--- config.mk ---
export PLATFORM = asap7
export DESIGN_NAME = pipeline_hazard_ctrl
export DESIGN_NICKNAME = d
export VERILOG_FILES = /design/src/rtl/pipeline_hazard_ctrl_pkg.sv /design/src/rtl/pipeline_hazard_ctrl_fwd_cmp.sv /design/src/rtl/pipeline_hazard_ctrl.sv
export SDC_FILE = /design/constraint.sdc
export NUM_CORES = 1
export LEC_CHECK = 0
export ABC_AREA = 1
export ABC_CLOCK_PERIOD_IN_PS = 365
export BUFFER_PORTS_ARGS = -buffer_cell BUFx2_ASAP7_75t_R
export CAP_MARGIN = 20
export CORE_MARGIN = 3
export CORE_UTILIZATION = 55
export CORNER = TC
export CTS_BUF_LIST = BUFx4_ASAP7_75t_R
export CTS_CLUSTER_SIZE = 40
export DETAILED_ROUTE_END_ITERATION = 6
export PLACE_DENSITY = 0.84
export SYNTH_ARGS = -nofsm -noshare
export SYNTH_HDL_FRONTEND = slang
export SYNTH_SLANG_ARGS = --single-unit
--- constraint.sdc ---
# times in ps, capacitances in fF
create_clock -name clk -period 365 [get_ports clk]
set_clock_uncertainty 15 [all_clocks]
set_input_delay 73 -clock clk [delete_from_list [all_inputs] [get_ports clk]]
set_output_delay 73 -clock clk [all_outputs]
set_load 2 [all_outputs]
--- src/rtl/pipeline_hazard_ctrl_pkg.sv ---
// -----------------------------------------------------------------------------
// pipeline_hazard_ctrl_pkg
// Shared definitions for the five-stage pipeline hazard controller:
//   - hz_state_e   : control FSM state encoding (RUN, LDSTALL, MEMWAIT, FLUSH, HALT)
//   - FWD_*        : operand forward-select codes driven on fwd_a / fwd_b
//   - STG_*        : bit positions of each stage inside stage_en / stage_rst
//   - stage_bit()  : one-hot mask for a single stage index
// No ports (package). Optional feature macro used by the top: DEBUG_STEP_EN.
// -----------------------------------------------------------------------------
package pipeline_hazard_ctrl_pkg;

  typedef enum logic [2:0] {
    ST_RUN     = 3'd0,
    ST_LDSTALL = 3'd1,
    ST_MEMWAIT = 3'd2,
    ST_FLUSH   = 3'd3,
    ST_HALT    = 3'd4
  } hz_state_e;

  localparam logic [1:0] FWD_NO      = 2'd0;
  localparam logic [1:0] FWD_ALU_EXE = 2'd1;
  localparam logic [1:0] FWD_ALU_MEM = 2'd2;
  localparam logic [1:0] FWD_MEM     = 2'd3;

  localparam int STG_IF  = 0;
  localparam int STG_ID  = 1;
  localparam int STG_EXE = 2;
  localparam int STG_MEM = 3;
  localparam int STG_WB  = 4;
  localparam int STG_NUM = 5;

  localparam logic [STG_NUM-1:0] STAGE_ALL  = 5'b11111;
  localparam logic [STG_NUM-1:0] STAGE_NONE = 5'b00000;

  // One-hot mask selecting a single pipeline stage.
  function automatic logic [STG_NUM-1:0] stage_bit(input int idx);
    stage_bit = 5'b00001 << idx;
  endfunction

endpackage

--- src/rtl/pipeline_hazard_ctrl_fwd_cmp.sv ---
// -----------------------------------------------------------------------------
// hazard_fwd_cmp
// Combinational dependency compare for one ID source operand against the EXE
// and MEM destination registers. Register 0 never matches; EXE wins over MEM.
// Ports:
//   src, src_used            : ID source register address and its read flag
//   exe_wa/exe_wen/exe_is_load : EXE destination, write enable, load flag
//   mem_wa/mem_wen/mem_is_load : MEM destination, write enable, load flag
//   fwd_sel (out 2)          : FWD_NO / FWD_ALU_EXE / FWD_ALU_MEM / FWD_MEM
//   exe_load_hit (out 1)     : EXE holds a load writing this source (read flag
//                              not applied; the top qualifies it)
// -----------------------------------------------------------------------------
module hazard_fwd_cmp
  import pipeline_hazard_ctrl_pkg::*;
#(
  parameter int REG_AW = 5
) (
  input  logic [REG_AW-1:0] src,
  input  logic              src_used,
  input  logic [REG_AW-1:0] exe_wa,
  input  logic              exe_wen,
  input  logic              exe_is_load,
  input  logic [REG_AW-1:0] mem_wa,
  input  logic              mem_wen,
  input  logic              mem_is_load,
  output logic [1:0]        fwd_sel,
  output logic              exe_load_hit
);

  logic src_nz_s;
  logic exe_match_s;
  logic mem_match_s;

  assign src_nz_s     = (src != {REG_AW{1'b0}});
  assign exe_match_s  = src_nz_s && exe_wen && (exe_wa == src);
  assign mem_match_s  = src_nz_s && mem_wen && (mem_wa == src);
  // A load still in EXE has no data yet; it can only be forwarded from MEM.
  assign exe_load_hit = exe_match_s && exe_is_load;

  // Forward select: EXE ALU result first, then MEM (ALU result or load data).
  always_comb begin
    fwd_sel = FWD_NO;
    if (exe_match_s && src_used && !exe_is_load) begin
      fwd_sel = FWD_ALU_EXE;
    end else if (mem_match_s) begin
      if (mem_is_load) begin
        fwd_sel = FWD_MEM;
      end else begin
        fwd_sel = FWD_ALU_MEM;
      end
    end else begin
      fwd_sel = FWD_NO;
    end
  end

endmodule

--- src/rtl/pipeline_hazard_ctrl.sv ---
// -----------------------------------------------------------------------------
// pipeline_hazard_ctrl
// Hazard / forwarding controller for a five-stage (IF ID EXE MEM WB) pipeline.
// Forwarding is combinational; stalls, flushes and memory waits are sequenced
// by a small FSM whose state alone decodes stage_en / stage_rst.
// Optional feature: define DEBUG_STEP_EN to add the HALT state with
// single-step support (adds ports debug_en, debug_step).
// Ports:
//   clk, rst (sync, active-high)
//   id_rs, id_rt, id_rs_used, id_rt_used, id_is_store : ID operand info
//   exe_wa, exe_wen, exe_is_load, mem_wa, mem_wen, mem_is_load : producers
//   branch_taken          : ID branch/jump resolved taken
//   dmem_req, dmem_ready  : MEM stage access outstanding / completed
//   debug_en, debug_step  : halt enable / step request (DEBUG_STEP_EN only)
//   fwd_a, fwd_b, fwd_m   : forward selects
//   stage_en, stage_rst   : per-stage enable / reset (bit 0 = IF)
//   state                 : current FSM state
//   stall_cnt             : saturating count of non-RUN cycles
// -----------------------------------------------------------------------------
module pipeline_hazard_ctrl
  import pipeline_hazard_ctrl_pkg::*;
#(
  parameter int REG_AW     = 5,
  parameter int BR_PENALTY = 1,
  parameter int CNT_W      = 16
) (
  input  logic              clk,
  input  logic              rst,
  input  logic [REG_AW-1:0] id_rs,
  input  logic [REG_AW-1:0] id_rt,
  input  logic              id_rs_used,
  input  logic              id_rt_used,
  input  logic              id_is_store,
  input  logic [REG_AW-1:0] exe_wa,
  input  logic [REG_AW-1:0] mem_wa,
  input  logic              exe_wen,
  input  logic              mem_wen,
  input  logic              exe_is_load,
  input  logic              mem_is_load,
  input  logic              branch_taken,
  input  logic              dmem_req,
  input  logic              dmem_ready,
`ifdef DEBUG_STEP_EN
  input  logic              debug_en,
  input  logic              debug_step,
`endif
  output logic [1:0]        fwd_a,
  output logic [1:0]        fwd_b,
  output logic              fwd_m,
  output logic [4:0]        stage_en,
  output logic [4:0]        stage_rst,
  output logic [2:0]        state,
  output logic [CNT_W-1:0]  stall_cnt
);

  localparam logic [2:0]       BR_LOAD = 3'(BR_PENALTY);
  localparam logic [CNT_W-1:0] CNT_MAX = {CNT_W{1'b1}};

  hz_state_e        state_r;
  hz_state_e        state_nx_s;
  logic [2:0]       flush_cnt_r;
  logic [2:0]       flush_dec_s;
  logic             flush_load_s;
  logic             flush_pend_s;
  logic [CNT_W-1:0] stall_cnt_r;

  logic [1:0]       rs_sel_s;
  logic [1:0]       rt_sel_s;
  logic             rs_load_hit_s;
  logic             rt_load_hit_s;
  logic             load_use_s;
  logic             mem_wait_s;
  logic             halt_req_s;
  logic             step_edge_s;

  hazard_fwd_cmp #(.REG_AW(REG_AW)) u_cmp_rs (
    .src          (id_rs),
    .src_used     (id_rs_used),
    .exe_wa       (exe_wa),
    .exe_wen      (exe_wen),
    .exe_is_load  (exe_is_load),
    .mem_wa       (mem_wa),
    .mem_wen      (mem_wen),
    .mem_is_load  (mem_is_load),
    .fwd_sel      (rs_sel_s),
    .exe_load_hit (rs_load_hit_s)
  );

  hazard_fwd_cmp #(.REG_AW(REG_AW)) u_cmp_rt (
    .src          (id_rt),
    .src_used     (id_rt_used),
    .exe_wa       (exe_wa),
    .exe_wen      (exe_wen),
    .exe_is_load  (exe_is_load),
    .mem_wa       (mem_wa),
    .mem_wen      (mem_wen),
    .mem_is_load  (mem_is_load),
    .fwd_sel      (rt_sel_s),
    .exe_load_hit (rt_load_hit_s)
  );

  // A store's rt is only needed at MEM, where fwd_m supplies it, so it never stalls.
  assign load_use_s = (rs_load_hit_s && id_rs_used) ||
                      (rt_load_hit_s && id_rt_used && !id_is_store);
  assign mem_wait_s = dmem_req && !dmem_ready;

`ifdef DEBUG_STEP_EN
  logic step_prev_r;

  // Previous debug_step value for rising-edge detection.
  always_ff @(posedge clk) begin
    if (rst) begin
      step_prev_r <= 1'b0;
    end else begin
      step_prev_r <= debug_step;
    end
  end

  assign halt_req_s  = debug_en;
  assign step_edge_s = debug_step && !step_prev_r;
`else
  assign halt_req_s  = 1'b0;
  assign step_edge_s = 1'b0;
`endif

  // Flush down-counter after this cycle: it only counts while FLUSH is current,
  // so a preempting MEMWAIT/LDSTALL leaves the remaining penalty intact.
  always_comb begin
    flush_dec_s = flush_cnt_r;
    if ((state_r == ST_FLUSH) && (flush_cnt_r != 3'd0)) begin
      flush_dec_s = flush_cnt_r - 3'd1;
    end else begin
      flush_dec_s = flush_cnt_r;
    end
  end

  assign flush_pend_s = (flush_dec_s != 3'd0);

  // Next-state selection: HALT > MEMWAIT > LDSTALL > FLUSH > RUN.
  always_comb begin
    state_nx_s   = ST_RUN;
    flush_load_s = 1'b0;
    case (state_r)
      ST_HALT: begin
        if (halt_req_s) begin
          state_nx_s = ST_HALT;
        end else begin
          state_nx_s = ST_RUN;
        end
      end
      ST_RUN, ST_LDSTALL, ST_MEMWAIT, ST_FLUSH: begin
        if (halt_req_s) begin
          state_nx_s = ST_HALT;
        end else if (mem_wait_s) begin
          state_nx_s = ST_MEMWAIT;
        end else if (load_use_s && (state_r != ST_LDSTALL)) begin
          // The stall bubble clears the hazard, so never stall twice in a row.
          state_nx_s = ST_LDSTALL;
        end else if (branch_taken) begin
          state_nx_s   = ST_FLUSH;
          flush_load_s = 1'b1;
        end else if (flush_pend_s) begin
          state_nx_s = ST_FLUSH;
        end else begin
          state_nx_s = ST_RUN;
        end
      end
      default: begin
        state_nx_s = ST_RUN;
      end
    endcase
  end

  // FSM state register.
  always_ff @(posedge clk) begin
    if (rst) begin
      state_r <= ST_RUN;
    end else begin
      state_r <= state_nx_s;
    end
  end

  // Flush penalty counter: reloaded by a taken branch, otherwise counts down in FLUSH.
  always_ff @(posedge clk) begin
    if (rst) begin
      flush_cnt_r <= 3'd0;
    end else if (flush_load_s) begin
      flush_cnt_r <= BR_LOAD;
    end else begin
      flush_cnt_r <= flush_dec_s;
    end
  end

  // Saturating count of cycles spent outside RUN.
  always_ff @(posedge clk) begin
    if (rst) begin
      stall_cnt_r <= {CNT_W{1'b0}};
    end else if ((state_r != ST_RUN) && (stall_cnt_r != CNT_MAX)) begin
      stall_cnt_r <= stall_cnt_r + {{(CNT_W-1){1'b0}}, 1'b1};
    end else begin
      stall_cnt_r <= stall_cnt_r;
    end
  end

  // Stage control decode from the current state; reset forces every stage into reset.
  always_comb begin
    stage_en  = STAGE_NONE;
    stage_rst = STAGE_NONE;
    if (rst) begin
      stage_en  = STAGE_ALL;
      stage_rst = STAGE_ALL;
    end else begin
      case (state_r)
        ST_RUN: begin
          stage_en  = STAGE_ALL;
          stage_rst = STAGE_NONE;
        end
        ST_LDSTALL: begin
          // Hold IF/ID, inject a bubble into EXE, let the load move on.
          stage_en  = STAGE_ALL & ~(stage_bit(STG_IF) | stage_bit(STG_ID));
          stage_rst = stage_bit(STG_EXE);
        end
        ST_MEMWAIT: begin
          stage_en  = STAGE_NONE;
          stage_rst = STAGE_NONE;
        end
        ST_FLUSH: begin
          stage_en  = STAGE_ALL;
          stage_rst = stage_bit(STG_ID);
        end
        ST_HALT: begin
          if (step_edge_s) begin
            stage_en = STAGE_ALL;
          end else begin
            stage_en = STAGE_NONE;
          end
          stage_rst = STAGE_NONE;
        end
        default: begin
          stage_en  = STAGE_NONE;
          stage_rst = STAGE_NONE;
        end
      endcase
    end
  end

  // Forward selects are live whenever the controller is out of reset.
  always_comb begin
    fwd_a = FWD_NO;
    fwd_b = FWD_NO;
    fwd_m = 1'b0;
    if (rst) begin
      fwd_a = FWD_NO;
      fwd_b = FWD_NO;
      fwd_m = 1'b0;
    end else begin
      fwd_a = rs_sel_s;
      fwd_b = rt_sel_s;
      fwd_m = rt_load_hit_s && id_is_store;
    end
  end

  assign state     = state_r;
  assign stall_cnt = stall_cnt_r;

endmodule

# Word-level counts from Yosys, hierarchy flattened
# Index checks and enable logic that the tools add are counted.
# word_totals
ff_bits,22
inputBits,32
output_inout_bits,34
# classes
mux,22
eq_ne,9
addsub,2
n_reduce_logical,38
bitwise_logic,1
# op_table
cell,count
$logic_and 1x1->1,22
$eq 5x5->1,4
$mux 2,10
$add 16x1->16 const B,1
$ne 16x16->1 const B,1
$mux 5,2
$pmux 5 s2,1
$reduce_bool 5->1,2
$reduce_bool 3->1,3
$mux 1,7
$eq 3x2->1 const B,2
$pmux 3 s2,1
$reduce_or 2->1,3
$reduce_or 5->1,1
$reduce_or 4->1,1
$eq 3x1->1 const B,1
$logic_not 1->1,3
$logic_not 3->1,1
$mux 3,1
$ne 3x1->1 const B,1
$reduce_or 3->1,1
$sub 3x1->3 const B,1
$logic_or 1x1->1,1
$not 1->1,1

# Longest topological paths before layout
# depth
depth_word,12
mapped_depth,9

# Hierarchy
# A second synthesis with hierarchy kept.
# hier_totals
cells_unflattened,263
area_unflattened_um2,30.006
# by_module_without_submodules
mod,area_per_inst_um2,instances,seq_area_each_um2,cells_each
pipeline_hazard_ctrl,20.412,1,6.124,183
hazard_fwd_cmp,4.797,2,0.000,40

# Worst setup path before layout
# No wires, ideal clock.
# synth_timing
path_kind,input to output
start,input id_rt[4]
end,output fwd_b[1]
slack_ps,59.7
t_arrival_ps,217.3
path_stages,6
cell_sequence,INVx1 > AND3x1 > NOR2x1 > AND2x2 > NAND3x1 > AND3x1
# synth_between
elab_chain_cells,7
elab_cells_between_ends,12
cone_classes,eq/ne: 2; mux: 3; reduce/logical: 7
# synth_lines
element,line,source
start: declaration,pipeline_hazard_ctrl.sv:30,"input logic [REG_AW-1:0] id_rt,"
$reduce_bool 5->1,pipeline_hazard_ctrl_fwd_cmp.sv:34,assign src_nz_s = (src != {REG_AW{1'b0}});
$logic_and 1x1->1 (2 in a row),pipeline_hazard_ctrl_fwd_cmp.sv:35,assign exe_match_s = src_nz_s && exe_wen && (exe_wa == src);
$logic_and 1x1->1 (2 in a row),pipeline_hazard_ctrl_fwd_cmp.sv:43,if (exe_match_s && src_used && !exe_is_load) begin
$mux 2 *,pipeline_hazard_ctrl_fwd_cmp.sv:43,
$mux 2 *,pipeline_hazard_ctrl.sv:252,if (rst) begin
end: declaration,pipeline_hazard_ctrl.sv:48,"output logic [1:0] fwd_b,"
# Mark *: on every way between the ends. The rest lies on a longest branch, timed or not.

# Worst setup path after layout
# Same ends and word-level chain as after synthesis.

==> impl_summary.txt <==
----------------------------------------------------
[Drt]
  Total via count after detailed routing ... 2152
  Initial detailed-routing violation count ... 50
  Mean number of vias per cell ... 5.896
  Detailed-router iteration count before antenna repair ... 3
  Total detailed-routing wirelength ... 669 µm
  ANT nets after route ... 0
  WL M3 ... 300 µm
  M4 routed WL ... 115 µm
  # DRC ... 0
  Average wire per standard cell ... 1.833 µm
  M2 layer wirelength in the final routing ... 193 µm

[Timing]
  Final hold violations ... 0
  Worst slack on hold paths ... 33.17 ps
  Worst Tran Pin Value ... 151.0 ps
  Count of final max-slew check failures ... 0
  Period utilization ... 0.9496
  Final total negative setup slack ... 0 ps
  Max-Slew Margin vs Limit ... 0.5281
  Maximum clock frequency ... 2885 MHz
  Post-route minimum period ... 346.6 ps
  Setup repair after global routing missed its margin ... false
  Number of endpoints failing setup at the final stage ... 0

[Die]
  Initial cell density of the core ... 0.5709
  Vert. Die Dim ... 13.26 µm
  Core region area ... 50.80 µm²
  Full die area ... 175.9 µm²
  Number of placement rows ... 26
  Die Width ... 13.26 µm
  I/O pins ... 66

[Yosys]
  Synth Warn # ... 1
  Net count after synthesis ... 284
  Mean instance size in the synthesized netlist ... 0.1151 µm²
  Number of distinct library cells after synthesis ... 31
  Synth Cell Area ... 29.00 µm²
  Flops & latches, synth ... 21
  Register area share after synthesis ... 0.2112
  Synth top area share ... 0.2112
  Post-synthesis cell type with the largest combined area ... DFFHQNx1
  Cell count after synthesis ... 252
  Synth top area cells ... DFFHQNx1, NAND2x1, XNOR2x2

[Cells and area]
  Diode insertion count for antenna repair ... 0
  Area added between synthesis and finish ... 20.36%
  Layout cell share with drive strength beyond 1 ... 0.4058
  Final-stage net count ... 346
  Finished layout cell area ... 34.90 µm²

[Clock tree]
  TritonCTS Sinks ... 21
  Clock-pin slew on the worst setup and hold paths ... 23 ps
  Clock tree from TritonCTS ... done
  Level count of the clock H-tree ... 1
  Cell at the root of the clock tree ... BUFx4
  Post-CTS setup-driven buffer insertion count ... 0
  Worst-skew pair later-pin latency ... 53 ps
  Longest Clk Path Bufs ... 2
  TritonCTS buffer count ... 3
  Number of hold buffers added after CTS ... 0
  Post-cts resize count ... 0

[Worst setup path]
  Worst setup EP type ... output pin
  Arrival @ worst endpoint ... 259 ps
  Worst path cell trace ... BUFx2 -> INVx1 -> AND3x1 -> NOR2x1 -> AND2x2 -> NAND3x1 -> AND3x1 -> BUFx2
  Buffering stage count on the worst path with inverters included ... 3
  Crit path largest cell delay ... 34 ps
  Crit Path Max Fanout ... 4
  Kind of cell adding the most delay to the critical path ... simple AND/OR/NAND/NOR gates
  Req. time, crit path ... 277 ps
  Kind of start point of the critical path ... input pin
  Master of the slowest instance on the critical path ... AND3x1
  Critical path type ... input pin to output pin

[Power]
  Combinational Power Share ... 0.321
  Internal cell power ... 113.4 µW
  Switching share of power ... 0.3184
  Leakage power figure ... 0.02862 µW
  Psw ... 52.99 µW
  Power density cells ... 4769 mW/mm²
  Sequential cell fraction of total power ... 0.431
  Part of the total power dissipated in the clock network ... 0.248
  Worst VDD drop ... 1626 µV

[Min path]
  Worst hold path type ... input pin to register

[Global route]
  Overflow left after global routing ... 0
  Number of global-route vias before repair ... 2170
  Wire length of the first global-routing pass ... 1060 µm
  Largest net degree at the start of global routing ... 20
  Combined global-route utilization of all metal layers ... 0.04664

[Place]
  Post-placement cell area ... 34.50 µm²
  Half-perimeter wire length of the detailed placement result ... 614.1 µm
  Routability congestion estimate from global placement ... 0.5380
  Number of port buffers ... 64

[Job]
  Maximum capacitance violations ... 0

[Status]
  Outcome ... complete, no violations

----------------------------------------------------
-- final timing paths --
check                           slack [ps]            end  cells after the start     startpoint
worst max register to register          46   stall_cnt[2]                      7   stall_cnt[0]
worst min-delay path                    33       state[1]                      3       dmem_req
worst min register to register          38  stall_cnt[15]                      1  stall_cnt[15]
worst max-delay path                    18       fwd_b[1]                      8       id_rt[4]
-- routing by layer --
metal / share of wire / vias up / global-route usage
M7: 0 / - / 0
M6: 0 / 0 / 0
M5: 0.088 / 0 / 0.02580
M4: 0.17 / 36 / 0.04077
M3: 0.45 / 114 / 0.08930
M2: 0.29 / 1106 / 0.07467
M1: - / 896 / -
-- worst register-to-register path: stages (launching register included) --
cell      delay [ps]
DFFHQNx1          74
NOR2x2            32
NAND3x2           31
NOR3x2            26
NAND3x2           27
OAI21x1           59
OAI21x1           37
NOR2x2            16
-- metrics by stage --
step / setup slack [ps] / power [µW] / util / std cells
detailed placement: 17.85 / 128.5 / 0.6791 / 361
global placement: 19.66 / 128.0 / 0.6791 / 361
floorplan: 59.67 / 114.4 / - / 252
global route: 10.40 / 171.9 / 0.6871 / 365
finish: 18.40 / 166.5 / 0.6871 / 365
CTS: 17.98 / 167.2 / 0.6871 / 365
-- cell usage after synthesis, drive strengths merged --
master	number
XOR2	7
AND2	10
OAI21	12
NAND3	7
BUF	12
XNOR2	13
NOR3	3
AND5	2
AOI21	16
AO31	1
AND4	2
AOI211	2
NOR2	31
DFFHQN	21
TIELO	1
OR4	1
AND3	9
OR3	2
OR2	1
AO21	5
INV	45
OA21	4
OAI22	2
NAND2	43
-- layout make-up --
cell class | instances | area (µm²)
multi-input cells | 173 | 19.65
fillers | 286 | 15.89
flip-flops and latches | 21 | 6.124
repair buffers | 69 | 5.103
inverters | 45 | 2.056
well taps | 52 | 1.516
clock buffers | 4 | 0.4082
tie cells | 1 | 0.04374
-- cell families (layout without fill, tap and decap cells) --
kind of cell,after synthesis,after routing,synth area share
compound gates,42,42,0.1719
simple gates,111,111,0.3952
other cells,1,1,0.001508
flops,21,21,0.2112
buf+inv,57,118,0.1096
xor+xnor,20,20,0.1106
-- state kept, by name (all words and copies together) (netlist names) --
name         flops
flush_cnt_r      3
state            2
stall_cnt       16
-- power by group through the flow --
stage / clock, µW / combinational, µW / sequential [µW]
after CTS: 41.4 / 54.1 / 71.7
after global placement: 0 / 53.5 / 74.5
final: 41.3 / 53.5 / 71.7
after global routing: 43.7 / 56.4 / 71.8
after floorplan: 0 / 40.1 / 74.4
after detailed placement: 0 / 54.0 / 74.6
-- cells in the final DEF, fill, tap and decap left out, types with 7 or more instances in the layout --
cell / count
DFFHQNx1: 21
XNOR2x2: 13
AOI21x1: 16
AND3x1: 9
NAND2x1: 42
NOR2x2: 8
XOR2x2: 7
AND2x2: 10
NOR2x1: 23
OAI21x1: 12
INVx1: 39
BUFx2: 64
Note: power is estimated with default switching activity, not from simulation.
